[src/rtl/led_mmio_ctrl_pkg.sv]
// Shared constants and helpers for the LED memory-mapped write port.
package led_mmio_ctrl_pkg;

    localparam logic [31:0] LED_ADDR_DEFAULT  = 32'hFFFF_F060;
    localparam logic [31:0] CTRL_ADDR_DEFAULT = 32'hFFFF_F064;
    localparam logic [23:0] LED_OFF           = 24'hFFFFFF;

    // Replace each enabled byte lane of the 24-bit pattern with store data.
    function automatic logic [23:0] merge_lanes(input logic [23:0] old_val,
                                                input logic [23:0] wdata,
                                                input logic [2:0]  be);
        logic [23:0] res;
        res = old_val;
        for (int i = 0; i < 3; i++) begin
            if (be[i]) res[8*i +: 8] = wdata[8*i +: 8];
        end
        return res;
    endfunction

endpackage

[src/rtl/led_mmio_ctrl_if.sv]
// MEM-stage store/load bus as seen by the LED controller.
// bus_we is a one-cycle strobe with no ready: every store is accepted on the edge it is presented.
interface led_mmio_ctrl_if;
    logic        bus_we;
    logic [31:0] bus_addr;
    logic [3:0]  bus_be;
    logic [31:0] bus_wdata;
    logic [31:0] bus_rdata;

    modport master (output bus_we, bus_addr, bus_be, bus_wdata, input bus_rdata);
    modport slave  (input bus_we, bus_addr, bus_be, bus_wdata, output bus_rdata);
endinterface

[src/rtl/led_mmio_ctrl_blink_tick_gen.sv]
// Blink prescaler: toggles phase every TICK_DIV cycles while en is high.
module blink_tick_gen #(
    parameter int TICK_DIV = 25_000_000,
    parameter int CNT_W    = 32
) (
    input  logic clk,
    input  logic rst,
    input  logic en,
    output logic phase
);

    localparam logic [CNT_W-1:0] LAST = CNT_W'(TICK_DIV - 1);

    logic [CNT_W-1:0] counter;

    always_ff @(posedge clk or posedge rst) begin
        if (rst) begin
            counter <= '0;
            phase   <= 1'b0;
        end else if (!en) begin
            counter <= '0;
            phase   <= 1'b0;
        end else if (counter == LAST) begin
            counter <= '0;
            phase   <= ~phase;
        end else begin
            counter <= counter + 1'b1;
        end
    end

endmodule

[src/rtl/led_mmio_ctrl.sv]
// Decodes stores to the LED data/control words, keeps the shadow pattern,
// and emits a one-cycle led_we pulse whenever the displayed pattern changes.
module led_mmio_ctrl
    import led_mmio_ctrl_pkg::*;
#(
    parameter logic [31:0] LED_ADDR  = LED_ADDR_DEFAULT,
    parameter logic [31:0] CTRL_ADDR = CTRL_ADDR_DEFAULT,
    parameter int          TICK_DIV  = 25_000_000,
    parameter int          CNT_W     = 32
) (
    input  logic             led_clk,
    input  logic             led_rst,
    led_mmio_ctrl_if.slave   bus,
    output logic             led_we,
    output logic [31:0]      led_wdata
);

    logic [23:0] shadow, shadow_next, eff;
    logic        blink_en, blink_en_next, tick_en, phase;
    logic        led_hit, ctrl_hit;

    assign led_hit  = (bus.bus_addr[31:2] == LED_ADDR[31:2]);
    assign ctrl_hit = (bus.bus_addr[31:2] == CTRL_ADDR[31:2]);

    always_comb begin
        shadow_next   = shadow;
        blink_en_next = blink_en;
        if (bus.bus_we && led_hit)
            shadow_next = merge_lanes(shadow, bus.bus_wdata[23:0], bus.bus_be[2:0]);
        if (bus.bus_we && ctrl_hit && bus.bus_be[0])
            blink_en_next = bus.bus_wdata[0];
    end

    // Gating with both the current and next enable clears the prescaler on the
    // disabling write edge, and holds it at zero on the enabling edge.
    assign tick_en = blink_en & blink_en_next;

    blink_tick_gen #(
        .TICK_DIV (TICK_DIV),
        .CNT_W    (CNT_W)
    ) u_tick (
        .clk   (led_clk),
        .rst   (led_rst),
        .en    (tick_en),
        .phase (phase)
    );

    assign eff = phase ? LED_OFF : shadow;

    always_ff @(posedge led_clk or posedge led_rst) begin
        if (led_rst) begin
            shadow    <= LED_OFF;
            blink_en  <= 1'b0;
            led_we    <= 1'b0;
            led_wdata <= {8'h00, LED_OFF};
        end else begin
            shadow    <= shadow_next;
            blink_en  <= blink_en_next;
            led_we    <= (eff != led_wdata[23:0]);
            led_wdata <= {8'h00, eff};
        end
    end

    // Software reads the shadow, not the blanked pattern.
    always_comb begin
        bus.bus_rdata = 32'h0;
        if (led_hit)
            bus.bus_rdata = {8'h00, shadow};
        else if (ctrl_hit)
            bus.bus_rdata = {31'b0, blink_en};
    end

    logic unused_bus;
    assign unused_bus = &{1'b0, bus.bus_addr[1:0], bus.bus_be[3], bus.bus_wdata[31:24]};

endmodule

[src/flat_wrapper.sv]
// flat-port wrapper written by rule: the top's interface ports become plain ports
module led_mmio_ctrl_flat import led_mmio_ctrl_pkg::*;
#(
    parameter logic [31:0] LED_ADDR  = LED_ADDR_DEFAULT,
    parameter logic [31:0] CTRL_ADDR = CTRL_ADDR_DEFAULT,
    parameter int          TICK_DIV  = 25_000_000,
    parameter int          CNT_W     = 32
)
  (led_clk, led_rst, led_we, led_wdata, bus_bus_we, bus_bus_addr, bus_bus_be, bus_bus_wdata, bus_bus_rdata);
  led_mmio_ctrl_if bus_i ();
  input  logic led_clk;
  input  logic led_rst;
  output logic led_we;
  output logic [31:0] led_wdata;
  input wire logic [$bits(bus_i.bus_we)-1:0] bus_bus_we;
  input wire logic [$bits(bus_i.bus_addr)-1:0] bus_bus_addr;
  input wire logic [$bits(bus_i.bus_be)-1:0] bus_bus_be;
  input wire logic [$bits(bus_i.bus_wdata)-1:0] bus_bus_wdata;
  output wire logic [$bits(bus_i.bus_rdata)-1:0] bus_bus_rdata;
  assign bus_i.bus_we = bus_bus_we;
  assign bus_i.bus_addr = bus_bus_addr;
  assign bus_i.bus_be = bus_bus_be;
  assign bus_i.bus_wdata = bus_bus_wdata;
  assign bus_bus_rdata = bus_i.bus_rdata;
  led_mmio_ctrl #(.LED_ADDR(LED_ADDR), .CTRL_ADDR(CTRL_ADDR), .TICK_DIV(TICK_DIV), .CNT_W(CNT_W)) u_core (.led_clk(led_clk), .led_rst(led_rst), .bus(bus_i), .led_we(led_we), .led_wdata(led_wdata));
endmodule
[config.mk]
export PLATFORM = ihp-sg13g2
export DESIGN_NAME = led_mmio_ctrl_flat
export DESIGN_NICKNAME = d
export VERILOG_FILES = /design/src/rtl/led_mmio_ctrl_pkg.sv /design/src/rtl/led_mmio_ctrl_if.sv /design/src/rtl/led_mmio_ctrl_blink_tick_gen.sv /design/src/rtl/led_mmio_ctrl.sv /design/src/flat_wrapper.sv
export SDC_FILE = /design/constraint.sdc
export NUM_CORES = 1
export LEC_CHECK = 0
export BUFFER_PORTS_ARGS = -buffer_cell sg13g2_buf_2
export CELL_PAD_IN_SITES_DETAIL_PLACEMENT = 2
export CELL_PAD_IN_SITES_GLOBAL_PLACEMENT = 2
export CORE_AREA = 18 18 174 177
export CTS_BUF_LIST = sg13g2_buf_2 sg13g2_buf_4 sg13g2_buf_8
export CTS_CLUSTER_DIAMETER = 50
export DETAILED_ROUTE_END_ITERATION = 6
export DIE_AREA = 0 0 192 195
export HOLD_SLACK_MARGIN = 0.15
export PLACE_DENSITY = 0.77
export SLEW_MARGIN = 20
export SYNTH_ARGS = -nofsm -noshare
export SYNTH_HDL_FRONTEND = slang
export SYNTH_SLANG_ARGS = --single-unit
[constraint.sdc]
create_clock -name led_clk -period 2.55 [get_ports led_clk]
set_input_delay 0.255 -clock led_clk [delete_from_list [all_inputs] [get_ports led_clk]]
set_output_delay 0.255 -clock led_clk [all_outputs]
set_load 0.02 [all_outputs]
* Word-level counts from Yosys, hierarchy flattened
Index checks and enable logic that the tools add are counted.
** Word-level totals
- Register bits :: 83
- Input bits :: 71
- Output and inout bits :: 65
- Logic and storage cells :: 30
** Operators by class
- $add $sub $neg :: 1
- Equality and inequality tests :: 5
- Mux-type cells :: 8
- Bitwise gates (word level) :: 2
- Reductions and logical operators :: 6
** Operator list (count)
- 32-bit two-way mux :: 3
- 30-bit == test (second input constant) :: 2
- 32-bit by 1-bit adder with 32-bit output (second input constant) :: 1
- 32-bit by 25-bit == test with 1-bit output (second input constant) :: 1
- 24-bit two-way mux :: 1
- 24-bit inequality test :: 1
- 2-bit AND reduction :: 3
- 1-bit two-way mux :: 4
- 1-bit logical AND :: 3
- 2-bit by 1-bit inequality test with 1-bit output (second input constant) :: 1
- 1-bit bitwise AND :: 1
- 1-bit NOT :: 1

* Depth between registers and ports, before layout
Gate-level depths: netlist of run 1.
- Word-level depth :: 6
- Gate-level depth with buffers :: 8
- Gate-level depth less buffers :: 5

* Hierarchy
From an unflattened synthesis of run 1, not the netlist that was laid out.
** Unflattened totals
- Cell total of the unflattened synthesis :: 440
- Area total of the unflattened synthesis :: 7551.5 sq um
** By module, submodules not included
- led_mmio_ctrl :: times used 1, cells each 256, area each 4443.5 sq um, sequential area each 2449.4 sq um
- blink_tick_gen :: times used 1, cells each 184, area each 3108.0 sq um, sequential area each 1616.6 sq um

* Worst setup path before layout of run 1
OpenSTA, ideal clock, no wires.
- Path kind :: input-to-output
- Start :: input port bus_bus_addr[23]
- End :: output port bus_bus_rdata[10]
- Arrival :: 1.224 ns
- Path slack :: 1.071 ns
- Stages on the path :: 7
- Buffers on the path :: 2
- Cell sequence :: nand4_1 -> nor4_1 -> nand4_1 -> or2_1 -> buf_1 -> buf_1 -> nor2_1
** On the way
- Word-level cells in the longest chain between the ends :: 2
** Ends and longest elaborated chain
- from (decl) :: line flat_wrapper.sv:16 : input wire logic [$bits(bus_i.bus_addr)-1:0] bus_bus_addr;
- 30-bit == test :: line led_mmio_ctrl.sv:22 : assign led_hit = (bus.bus_addr[31:2] == LED_ADDR[31:2]);
- 32-bit two-way mux :: line led_mmio_ctrl.sv:67 : if (led_hit)
- to (decl) :: line flat_wrapper.sv:19 : output wire logic [$bits(bus_i.bus_rdata)-1:0] bus_bus_rdata;
No other way between the ends.

* Worst setup path after layout of run 1
- Start :: register u_core.u_tick.counter[0]
- End :: register u_core.u_tick.counter[13]
** On the way
- Word-level cells in the longest chain between the ends :: 3
- Elaborated cells on any way between the ends :: 4
** Ends and longest elaborated chain
- from (decl) :: line led_mmio_ctrl_blink_tick_gen.sv:14 : logic [CNT_W-1:0] counter;
- from (signal assigned) :: line led_mmio_ctrl_blink_tick_gen.sv:27 : counter <= counter + 1'b1;
- 32-bit by 1-bit adder with 32-bit output / 32-bit by 25-bit == test with 1-bit output (equally long branches) :: line led_mmio_ctrl_blink_tick_gen.sv:27, led_mmio_ctrl_blink_tick_gen.sv:23
- 32-bit two-way mux * :: line led_mmio_ctrl_blink_tick_gen.sv:23 : end else if (counter == LAST) begin
- 32-bit two-way mux * :: line led_mmio_ctrl_blink_tick_gen.sv:20 : end else if (!en) begin
Every way passes the cells marked *; elsewhere a longest branch is shown, timed or not.
A chain may end at the register's enable or synchronous reset.

==> impl_metrics.env, run 1 <==
export IMPL_synth_top_area_cell="dfrbpq_1"
export IMPL_clkSinkCount=83
export IMPL_via_count=3363
export IMPL_cp_arrival_ns=1.91
export IMPL_die_h_um=195
export IMPL_status="complete, but fails checks"
export IMPL_drv_fanout=1
export IMPL_area_growth_pct=19.3
export IMPL_min_period_over_period_pct=71.4
export IMPL_hold_class="in2reg"
export IMPL_p_leak_nw=962
export IMPL_grt_usage_pct=6.45
export IMPL_firstDrtPassIters=4
export IMPL_pre_cts_slack_ns=0.679
export IMPL_r2r_end="u_core.u_tick.counter[13]$_DFF_PP0_"
export IMPL_worst_slew_pin_slew_ns=0.695
export IMPL_period_needed_ns=1.82
export IMPL_slew_viol_final=0
export IMPL_fin_setup_tns_ns=0
export IMPL_endpoint="u_core.u_tick.counter[13]$_DFF_PP0_"
export IMPL_crit_required_ns=2.64
export IMPL_synth_top_area_share_pct=53.0
export IMPL_critical_path_startpoint="u_core.u_tick.counter[0]$_DFF_PP0_"
export IMPL_cts_setup_buffers=0
export IMPL_drive_gt1_share_pct=21.4
export IMPL_fmax_mhz=549
export IMPL_fin_ws_ns=0.728
export IMPL_coreArea_um2=24100
export IMPL_endpoint_kind="flip-flop"
export IMPL_ant_nets=0
export IMPL_dieArea_um2=37400
export IMPL_antenna_found_initial=0
export IMPL_slew_limit_headroom_pct=72.3
export IMPL_final_nets=653
export IMPL_drt_iter0_markers=109
export IMPL_h_tree_depth=4
export IMPL_rsz0062_at_grt="false"
export IMPL_hold_slack_ns=0.225
export IMPL_skew_ns=0.00575
export IMPL_grt_overflow=0
export IMPL_violations="max-fanout violations"
export IMPL_cap_viol_max_count=0
export IMPL_insertion_delay_ns=0.23
export IMPL_setup_violations=0
export IMPL_worst_setup_path_type="reg2reg"
export IMPL_cts_buffers=17
export IMPL_ys_seq_area_share_pct=53.0
export IMPL_worstPathMaxFanout=8
export IMPL_dpl_instance_area_um2=8670
export IMPL_design_area_um2=9140
export IMPL_yosysUniqueCellTypes=28
export IMPL_rrSetupSlack_ns=0.73
export IMPL_ir_drop_mv=7.40
export IMPL_grt_pass1_vias=3803
export IMPL_taps=0
export IMPL_wl_um=17700
export IMPL_syn_inst=448
export IMPL_die_w_um=192
export IMPL_grt_pass1_wl_um=27400
export IMPL_rr_worst_depth=6
export IMPL_io_buffers=108
export IMPL_yosysWarnings=1
export IMPL_dp_hpwl_um=14400
export IMPL_hold_buffers=0
export IMPL_synthTopCellsByArea="dfrbpq_1 (53%), mux2_1 (5.9%), xnor2_1 (5.3%), nor2_1 (4.8%), xor2_1 (4.7%)"
export IMPL_wl_per_cell_um=29.9
export IMPL_clockBufferDepth=2
export IMPL_fin_util_pct=37.9
export IMPL_regToRegStartpoint="u_core.u_tick.counter[0]$_DFF_PP0_"
export IMPL_startpoint_type="flip-flop"
export IMPL_root_buffer="buf_8"
export IMPL_netlist_area_um2=7670
export IMPL_tritoncts="built"
export IMPL_n_antenna_cell=0
export IMPL_rows=41
export IMPL_p_per_area_nw_per_um2=295
export IMPL_grt_max_degree=17
export IMPL_drc_errors=0
export IMPL_via_per_inst=5.67
export IMPL_initial_core_util_pct=31.8
export IMPL_postSynthAreaPerCell_um2=17.1
export IMPL_ys_ff_latch=83
export IMPL_cts_resized=0
export IMPL_hold_depth=2
export IMPL_place_congestion=0.597
export IMPL_clkTransAtPathRegs_ns=0.03
export IMPL_final_hold_viol_count=0
export IMPL_ios=136
[report_power, final]
group | internal (mW) | switching [mW]
logic | 0.0301 | 0.0457
clock network | 0.501 | 0.365
registers | 1.76 | 0.00000000783
total | 2.29 | 0.410
[per-layer routing]
metal	GRT usage, %	routed length (um)	vias to the layer above
Metal3	10.4	8010	25
Metal1	-	-	1777
Metal4	0	90	0
Metal5	0	0	-
Metal2	16.0	9620	1561
[flip-flops by register name, indices dropped and copies added, names as in the netlist]
signal and count:
u_core.u_tick.counter 32, u_core.u_tick.phase 1, u_core.shadow 24, u_core.led_wdata 24, u_core.led_we 1, u_core.blink_en 1
[critical path, stage by stage, from the launching register on]
cell	delay, ns
dfrbpq_1	0.24
nand4_1	0.27
nor4_1	0.64
buf_1	0.22
nand3_1	0.10
xor2_1	0.11
nor3_1	0.09
[final cells by class]
type / instances / area (um^2)
clock buffer: 17 / 401
clock inverter: 13 / 70.8
fill: 1615 / 15000
inverter: 53 / 288
multi-input combinational: 272 / 3000
sequential: 83 / 4070
tie: 16 / 116
timing repair buffer: 139 / 1200
[Yosys cell counts, drive strengths merged]
cell    number
nand2b       4
nor2b       26
xnor2       28
and3         1
o21ai        4
a22oi        2
inv         53
nand4       21
xor2        25
or3          1
buf         39
nand3       18
nor4        14
or4          3
or2          3
mux2        25
tielo        1
nand2       19
a21oi        2
and4         6
nor2        51
dfrbpq      83
and2         3
nor3        16
[cells in the final DEF, fill, tap and decap left out, types with 2 or more instances in the layout]
| master | count |
|---|---|
| xor2_1 | 25 |
| mux2_1 | 25 |
| nand4_1 | 21 |
| or2_1 | 3 |
| xnor2_1 | 28 |
| nor2_1 | 51 |
| o21ai_1 | 4 |
| buf_1 | 31 |
| a22oi_1 | 2 |
| inv_1 | 66 |
| tielo | 16 |
| nor4_1 | 13 |
| nor3_1 | 16 |
| nand3_1 | 18 |
| dfrbpq_1 | 83 |
| and2_1 | 3 |
| buf_2 | 108 |
| nor2b_1 | 26 |
| or4_1 | 3 |
| nand2_1 | 19 |
| nand2b_1 | 4 |
| buf_8 | 17 |
| and4_1 | 6 |
[kinds of logic (layout without fill, tap and decap cells)]
| kind of cell | count (synthesis) | in the layout | synth area share, % |
|---|---|---|---|
| AO/OA/AOI/OAI | 8 | 8 | 1.06 |
| XOR/XNOR | 53 | 53 | 10.0 |
| buffers and inverters | 92 | 222 | 7.79 |
| flip-flops | 83 | 83 | 53.0 |
| multiplexers | 25 | 25 | 5.92 |
| other | 1 | 16 | 0.0947 |
| AND/OR/NAND/NOR | 186 | 186 | 22.1 |
[metrics by stage]
step,cells,total power [mW]
after detailed placement,563,1.85
final,593,2.70
after global routing,593,2.78
after floorplan,463,1.82
after global placement,563,1.85
after CTS,593,2.71
[how the worst min path moves through the flow]
stage                                        startpoint                             end  slack (ns)
after floorplan           u_core.shadow[10]$_DFFE_PP1P_  u_core.led_wdata[10]$_DFF_PP1_        0.29
after global placement    u_core.shadow[17]$_DFFE_PP1P_  u_core.led_wdata[17]$_DFF_PP1_        0.30
after detailed placement  u_core.shadow[17]$_DFFE_PP1P_  u_core.led_wdata[17]$_DFF_PP1_        0.30
after CTS                              bus_bus_wdata[0]       u_core.blink_en$_DFF_PP0_        0.21
after global routing                   bus_bus_wdata[0]       u_core.blink_en$_DFF_PP0_        0.21
final                                  bus_bus_wdata[0]       u_core.blink_en$_DFF_PP0_        0.22
(Power assumes the default switching activity.)
==> inputs of run 2 (changes only) <==
--- a/config.mk
+++ b/config.mk
@@ -5,16 +5,17 @@
 export SDC_FILE = /design/constraint.sdc
 export NUM_CORES = 1
 export LEC_CHECK = 0
+export ABC_AREA = 1
 export BUFFER_PORTS_ARGS = -buffer_cell sg13g2_buf_2
 export CELL_PAD_IN_SITES_DETAIL_PLACEMENT = 2
 export CELL_PAD_IN_SITES_GLOBAL_PLACEMENT = 2
-export CORE_AREA = 18 18 174 177
+export CORE_AREA = 18 18 175 178
 export CTS_BUF_LIST = sg13g2_buf_2 sg13g2_buf_4 sg13g2_buf_8
 export CTS_CLUSTER_DIAMETER = 50
 export DETAILED_ROUTE_END_ITERATION = 6
-export DIE_AREA = 0 0 192 195
+export DIE_AREA = 0 0 193 196
 export HOLD_SLACK_MARGIN = 0.15
-export PLACE_DENSITY = 0.77
+export PLACE_DENSITY = 0.78
 export SLEW_MARGIN = 20
 export SYNTH_ARGS = -nofsm -noshare
 export SYNTH_HDL_FRONTEND = slang
==> constraint.sdc (replaced) <==
create_clock -name led_clk -period 1.55 [get_ports led_clk]
set_input_delay 0.155 -clock led_clk [delete_from_list [all_inputs] [get_ports led_clk]]
set_output_delay 0.155 -clock led_clk [all_outputs]
set_load 0.02 [all_outputs]
==> impl_metrics.env, run 2 <==
export IMPL_status="complete, but fails checks"
export IMPL_violations="max-fanout violations, negative setup slack"
export IMPL_crit_top_cell="nor3_2"
export IMPL_rr_worst_depth=12
export IMPL_die_w_um=193
export IMPL_crit_required_ns=1.66
export IMPL_setup_violations=15
export IMPL_syn_inst=468
export IMPL_grt_usage_pct=7.01
export IMPL_synth_comb_area_leader="simple AND/OR/NAND/NOR gates"
export IMPL_grt_pass1_vias=4234
export IMPL_cts_buffers=17
export IMPL_wl_per_cell_um=28.0
export IMPL_hold_depth=3
export IMPL_p_leak_nw=967
export IMPL_ys_ff_latch=83
export IMPL_h_tree_depth=4
export IMPL_top_register="u_core.u_tick.counter"
export IMPL_synth_compound_area_share_pct=4.60
export IMPL_postSynthAreaPerCell_um2=15.4
export IMPL_final_nets=771
export IMPL_p_per_area_nw_per_um2=447
export IMPL_grt_use_metal3_pct=9.20
export IMPL_synth_top_area_cell="dfrbpq_1"
export IMPL_grt_max_degree=17
export IMPL_drt_iter0_markers=155
export IMPL_grt_overflow=0
export IMPL_wl_um=19900
export IMPL_worst_setup_path_type="reg2reg"
export IMPL_grt_util_metal4_pct=0
export IMPL_cap_viol_max_count=0
export IMPL_final_hold_viol_count=0
export IMPL_coreArea_um2=24800
export IMPL_n_antenna_cell=0
export IMPL_clkPwrFrac_pct=31.5
export IMPL_drc_errors=0
export IMPL_initial_core_util_pct=29.1
export IMPL_final_cell_mix="buf_2 (125), inv_1 (82), dfrbpq_1 (81)"
export IMPL_antenna_found_initial=0
export IMPL_synthMostInstantiatedCell="dfrbpq_1"
export IMPL_root_buffer="buf_8"
export IMPL_rrSetupSlack_ns=-0.21
export IMPL_slew_limit_headroom_pct=90.8
export IMPL_synthXorXnorAreaFrac_pct=4.02
export IMPL_gr_usage_metal2_pct=19.9
export IMPL_slowest_delay_ns=0.19
export IMPL_synth_mux_area_share_pct=0.251
export IMPL_io_buffers=108
export IMPL_via_per_inst=5.43
export IMPL_netlist_area_um2=7220
export IMPL_fin_util_pct=40.3
export IMPL_dieArea_um2=37800
export IMPL_fmax_mhz=570
export IMPL_clkTransAtPathRegs_ns=0.03
export IMPL_hold_class="in2reg"
export IMPL_path_buf_inv=1
export IMPL_ios=136
export IMPL_ir_drop_mv=6.26
export IMPL_cp_slowest_cell="dfrbpq_2"
export IMPL_tritoncts="built"
export IMPL_fin_ws_ns=-0.205
export IMPL_area_growth_pct=38.4
export IMPL_drive_gt1_share_pct=27.4
export IMPL_period_needed_ns=1.76
export IMPL_dp_hpwl_um=15200
export IMPL_grt_most_used_layer="Metal2"
export IMPL_skew_ns=0.00348
export IMPL_largest_registers="u_core.u_tick.counter (32), u_core.led_wdata (24), u_core.shadow (24)"
export IMPL_worstPathMaxFanout=3
export IMPL_critical_path_depth=12
export IMPL_p_int_mw=3.80
export IMPL_seq_power_share_pct=64.8
export IMPL_min_period_over_period_pct=113
export IMPL_firstDrtPassIters=4
export IMPL_worst_slew_pin_slew_ns=0.230
export IMPL_yosysWarnings=1
export IMPL_finalPower_mw=4.47
export IMPL_combPwrFrac_pct=3.6
export IMPL_place_congestion=0.484
export IMPL_dpl_instance_area_um2=8690
export IMPL_startpoint_type="flip-flop"
export IMPL_synth_top_area_share_pct=56.3
export IMPL_endpoint_kind="flip-flop"
export IMPL_ant_nets=0
export IMPL_sw_frac_of_total_pct=14.8
export IMPL_ys_seq_area_share_pct=56.3
export IMPL_grt_pass1_wl_um=30300
export IMPL_final_common_cell="buf_2"
export IMPL_p_sw_mw=0.662
export IMPL_clockBufferDepth=2
export IMPL_slew_viol_final=0
export IMPL_path_cells="nand2_2, nor3_2, nand4_1, nor3_2, nand4_1, nor3_2, nand4_1, buf_2, nor3_2, nand3_1, nand2b_1, nor2b_2"
export IMPL_yosysUniqueCellTypes=23
export IMPL_drv_fanout=1
export IMPL_synth_simple_gate_area_share_pct=26.3
export IMPL_die_h_um=196
export IMPL_synth_common_cells="dfrbpq_1 (83), inv_1 (76), nand2_1 (70), nor2_1 (62)"
export IMPL_rows=42
export IMPL_taps=0
export IMPL_rsz0062_at_grt="true"
export IMPL_synthTopCellsByArea="dfrbpq_1 (56%), nand2_1 (7.0%), nor2_1 (6.2%), inv_1 (5.7%), xnor2_1 (4.0%)"
export IMPL_clkSinkCount=83
export IMPL_cp_arrival_ns=1.87
export IMPL_largest_reg_flops=32
export IMPL_synth_ff_type="dfrbpq_1"
export IMPL_via_count=3864
export IMPL_insertion_delay_ns=0.23
export IMPL_fin_setup_tns_ns=-2.00
export IMPL_crit_family="simple AND/OR/NAND/NOR gates"
export IMPL_design_area_um2=10000
## run 2: cell types whose count changed after synthesis, sizes merged, moves of 11 or more
cell	delta
nand2	+52
o21ai	+27
xor2	-25
mux2	-24
inv	+23
nor3	+19
nor2b	-14
buf	-12
nand3	-12
nor2	+11
## run 2: worst reg2reg max path, delay by kind of cell, from the launching register on
kind                   cells  stage delay (ns)
and+or+nand+nor           11             1.33
DFF                        1             0.19
buffers and inverters      1             0.13
## run 2: power by group through the flow
stage / logic [mW] / clock network, mW / registers (mW)
detailed placement: 0.120 / 0 / 2.92
global route: 0.176 / 1.53 / 2.89
global placement: 0.116 / 0 / 2.92
finish: 0.162 / 1.41 / 2.90
floorplan: 0.0516 / 0 / 2.93
CTS: 0.160 / 1.44 / 2.89
## run 2: per-layer routing
| layer | routed length, um | vias up |
|---|---|---|
| Metal1 | - | 2000 |
| Metal4 | 174 | 0 |
| Metal2 | 12500 | 1824 |
| Metal3 | 7230 | 40 |
| Metal5 | 0 | - |
## run 2: through the flow
| stage | setup WS [ns] | hold WS, ns | cells |
|---|---|---|---|
| after floorplan | -0.184 | 0.237 | 483 |
| after global placement | -0.0639 | 0.294 | 631 |
| after detailed placement | -0.233 | 0.299 | 631 |
| after CTS | -0.180 | 0.177 | 708 |
| after global routing | -0.398 | 0.186 | 711 |
| final | -0.205 | 0.185 | 711 |
## run 2: final timing paths
kind | endpoint | start
setup / recovery | u_core.u_tick.counter[31]$_DFF_PP0_ | u_core.u_tick.counter[1]$_DFF_PP0_
hold / removal | u_core.shadow[11]$_DFFE_PP1P_ | bus_bus_be[1]
setup reg to reg | u_core.u_tick.counter[31]$_DFF_PP0_ | u_core.u_tick.counter[1]$_DFF_PP0_
hold reg to reg | u_core.shadow[8]$_DFFE_PP1P_ | u_core.shadow[8]$_DFFE_PP1P_
max in group asynchronous | u_core.u_tick.counter[0]$_DFF_PP0_ | led_rst
min in group asynchronous | u_core.shadow[15]$_DFFE_PP1P_ | led_rst
## run 2: layout make-up
cell class | count | area [um^2]
Clock buffer | 17 | 401
Fill cell | 1690 | 14800
Tie cell | 16 | 116
Inverter | 76 | 434
Multi-Input combinational cell | 281 | 2690
Sequential cell | 83 | 4070
Timing Repair Buffer | 225 | 2220
Clock inverter | 13 | 70.8
## run 2: cell families after synthesis
logic type / Yosys count
multiplexers: 1
other: 1
XOR/XNOR: 20
AO/OA/AOI/OAI: 36
flip-flops: 83
AND/OR/NAND/NOR: 224
buffers and inverters: 103
## run 2: repair_timing
action,CTS,global route
endpoints found under the setup margin,28,43
pin swaps,9,10
resized for setup,19,33
hold endpoints to repair,27,0
setup buffers,24,8
hold buffers,25,0
==> inputs of run 3 (changes only) <==
--- a/config.mk
+++ b/config.mk
@@ -9,13 +9,13 @@
 export BUFFER_PORTS_ARGS = -buffer_cell sg13g2_buf_2
 export CELL_PAD_IN_SITES_DETAIL_PLACEMENT = 2
 export CELL_PAD_IN_SITES_GLOBAL_PLACEMENT = 2
-export CORE_AREA = 18 18 175 178
+export CORE_AREA = 18 18 170 173
 export CTS_BUF_LIST = sg13g2_buf_2 sg13g2_buf_4 sg13g2_buf_8
 export CTS_CLUSTER_DIAMETER = 50
 export DETAILED_ROUTE_END_ITERATION = 6
-export DIE_AREA = 0 0 193 196
+export DIE_AREA = 0 0 188 191
 export HOLD_SLACK_MARGIN = 0.15
-export PLACE_DENSITY = 0.78
+export PLACE_DENSITY = 0.8
 export SLEW_MARGIN = 20
 export SYNTH_ARGS = -nofsm -noshare
 export SYNTH_HDL_FRONTEND = slang
==> constraint.sdc (replaced) <==
create_clock -name led_clk -period 1.9 [get_ports led_clk]
set_input_delay 0.19 -clock led_clk [delete_from_list [all_inputs] [get_ports led_clk]]
set_output_delay 0.19 -clock led_clk [all_outputs]
set_load 0.02 [all_outputs]
==> impl_metrics.env, run 3 (same netlist as run 2, synthesis figures left out) <==
export IMPL_period_needed_ns=1.88
export IMPL_worst_slew_pin_slew_ns=0.256
export IMPL_rows=40
export IMPL_crit_top_cell="nor3_2"
export IMPL_h_tree_depth=4
export IMPL_worst_setup_path_type="reg2reg"
export IMPL_drv_fanout=1
export IMPL_path_cells="nand2_2, nor3_2, nand4_1, nor3_2, nand4_1, nor3_2, nand4_1, buf_2, nor3_2, nand3_1, buf_1, and3_1"
export IMPL_worstHoldStart="bus_bus_be[2]"
export IMPL_hold_depth=3
export IMPL_antenna_found_initial=0
export IMPL_grt_pass1_wl_um=29300
export IMPL_clockBufferDepth=2
export IMPL_p_per_area_nw_per_um2=383
export IMPL_top_register="u_core.u_tick.counter"
export IMPL_finalPower_mw=3.64
export IMPL_slowest_delay_ns=0.19
export IMPL_status="complete, but fails checks"
export IMPL_final_common_cell="buf_2"
export IMPL_path_buf_inv=2
export IMPL_fin_ws_ns=0.0158
export IMPL_rr_worst_depth=12
export IMPL_place_congestion=0.529
export IMPL_wl_metal3_um=6950
export IMPL_cts_buffers=17
export IMPL_hold_class="in2reg"
export IMPL_dieArea_um2=35900
export IMPL_wl_metal4_um=144
export IMPL_wl_metal2_um=11900
export IMPL_taps=0
export IMPL_clkTransAtPathRegs_ns=0.03
export IMPL_startpoint_type="flip-flop"
export IMPL_regArea_um2=4070
export IMPL_fin_cells=677
export IMPL_tritoncts="built"
export IMPL_nFillCells=1545
export IMPL_cp_arrival_ns=2.00
export IMPL_clkSinkCount=83
export IMPL_slew_limit_headroom_pct=89.8
export IMPL_ios=136
export IMPL_largest_registers="u_core.u_tick.counter (32), u_core.led_wdata (24), u_core.shadow (24)"
export IMPL_grt_pass1_vias=4037
export IMPL_endpoint_kind="flip-flop"
export IMPL_violations="max-fanout violations"
export IMPL_pre_cts_slack_ns=0.0728
export IMPL_dp_cells=614
export IMPL_rsz0062_at_grt="true"
export IMPL_largest_reg_flops=32
export IMPL_cp_slowest_cell="dfrbpq_2"
export IMPL_area_growth_pct=31.6
export IMPL_via_per_inst=5.35
export IMPL_min_to="u_core.shadow[21]$_DFFE_PP1P_"
export IMPL_drive_gt1_share_pct=22.9
export IMPL_top_layer="Metal4"
export IMPL_crit_family="simple AND/OR/NAND/NOR gates"
export IMPL_final_nets=737
export IMPL_r2r_end="u_core.u_tick.counter[30]$_DFF_PP0_"
export IMPL_wl_um=19000
export IMPL_skew_ns=0.00461
export IMPL_dp_hpwl_um=14800
export IMPL_grt_overflow=0
export IMPL_grt_max_degree=17
export IMPL_root_buffer="buf_8"
export IMPL_firstDrtPassIters=4
export IMPL_final_hold_viol_count=0
export IMPL_grt_usage_pct=7.14
export IMPL_initial_core_util_pct=31.5
export IMPL_via_count=3624
export IMPL_ant_nets=0
export IMPL_coreArea_um2=22900
export IMPL_n_antenna_cell=0
export IMPL_insertion_delay_ns=0.23
export IMPL_min_period_over_period_pct=99.2
export IMPL_worstPathMaxFanout=3
export IMPL_fin_setup_tns_ns=0
export IMPL_cap_viol_max_count=0
export IMPL_crit_required_ns=2.01
export IMPL_slew_viol_final=0
export IMPL_p_leak_nw=872
export IMPL_die_h_um=191
export IMPL_rrSetupSlack_ns=0.02
export IMPL_die_w_um=188
export IMPL_io_buffers=108
export IMPL_ir_drop_mv=7.83
export IMPL_final_cell_mix="buf_2 (115), inv_1 (86), dfrbpq_1 (81)"
export IMPL_fmax_mhz=531
export IMPL_regToRegStartpoint="u_core.u_tick.counter[0]$_DFF_PP0_"
export IMPL_drc_errors=0
export IMPL_drt_iter0_markers=125
export IMPL_multiInputGateArea_um2=2600
export IMPL_setup_violations=0
export IMPL_wl_per_cell_um=28.0
run 3: changes by cell type in the layout (fill, tap and decap cells not counted), moves of 3 or more:
| cell | before | now |
|---|---|---|
| buf_1 | 65 | 51 |
| buf_2 | 125 | 115 |
| buf_8 | 24 | 18 |
| nor2_1 | 55 | 60 |
| nor2_2 | 7 | 2 |
| nor3_1 | 23 | 28 |
| nor3_2 | 12 | 7 |
| inv_1 | 82 | 86 |
| buf_4 | 3 | 0 |
| nor2b_1 | 8 | 11 |
| nor2b_2 | 4 | 1 |
run 3: worst max-delay path by stage:
stage | from | end | slack, ns | depth (start not counted)
after floorplan | led_rst | u_core.blink_en$_DFF_PP0_ | 0.06 | 1
after global placement | u_core.u_tick.counter[0]$_DFF_PP0_ | u_core.u_tick.counter[25]$_DFF_PP0_ | 0.22 | 14
after CTS | u_core.u_tick.counter[0]$_DFF_PP0_ | u_core.u_tick.counter[31]$_DFF_PP0_ | 0.06 | 12
final | u_core.u_tick.counter[0]$_DFF_PP0_ | u_core.u_tick.counter[30]$_DFF_PP0_ | 0.02 | 12
after detailed placement | u_core.u_tick.counter[0]$_DFF_PP0_ | u_core.u_tick.counter[31]$_DFF_PP0_ | 0.07 | 12
after global routing | u_core.u_tick.counter[0]$_DFF_PP0_ | u_core.u_tick.counter[31]$_DFF_PP0_ | -0.15 | 12
run 3: layout make-up:
class / instances / share of cell area (%)
Clock buffer: 17 / 4.22
Clock inverter: 13 / 0.744
Inverter: 76 / 4.41
Multi-Input combinational cell: 281 / 27.4
Sequential cell: 83 / 42.8
Tie cell: 16 / 1.22
Timing Repair Buffer: 191 / 19.2
run 3: worst register-to-register path: stages, from the launching register on:
cell and delay (ns):
dfrbpq_2 0.19, nand2_2 0.08, nor3_2 0.12, nand4_1 0.18, nor3_2 0.14, nand4_1 0.17, nor3_2 0.18, nand4_1 0.16
buf_2 0.12, nor3_2 0.12, nand3_1 0.15, buf_1 0.10, and3_1 0.07
run 3: per-stage QoR:
step	cell area, um^2	utilization [%]	hold WS (ns)
final	9510	41.5	0.213
after detailed placement	8500	37.1	0.281
after global routing	9510	41.5	0.204
after global placement	8500	37.1	0.269
after floorplan	7330	-	0.258
after CTS	9360	40.8	0.191
run 3: where the power goes:
part	switching, mW	internal, mW
clock network	0.477	0.672
registers	0.0000000100	2.36
logic	0.0649	0.0655
run 3: routing by layer:
| metal | GRT usage (%) | vias up |
|---|---|---|
| Metal4 | 0 | 0 |
| Metal3 | 9.53 | 28 |
| Metal2 | 20.5 | 1663 |
| Metal1 | - | 1933 |
| Metal5 | 0 | - |
run 3: timing repair:
item,in CTS,in global routing
hold buffers,24,0
endpoints found under the hold margin,24,0
setup buffers,0,9
setup endpoints to repair,0,12
gates resized for setup,0,22
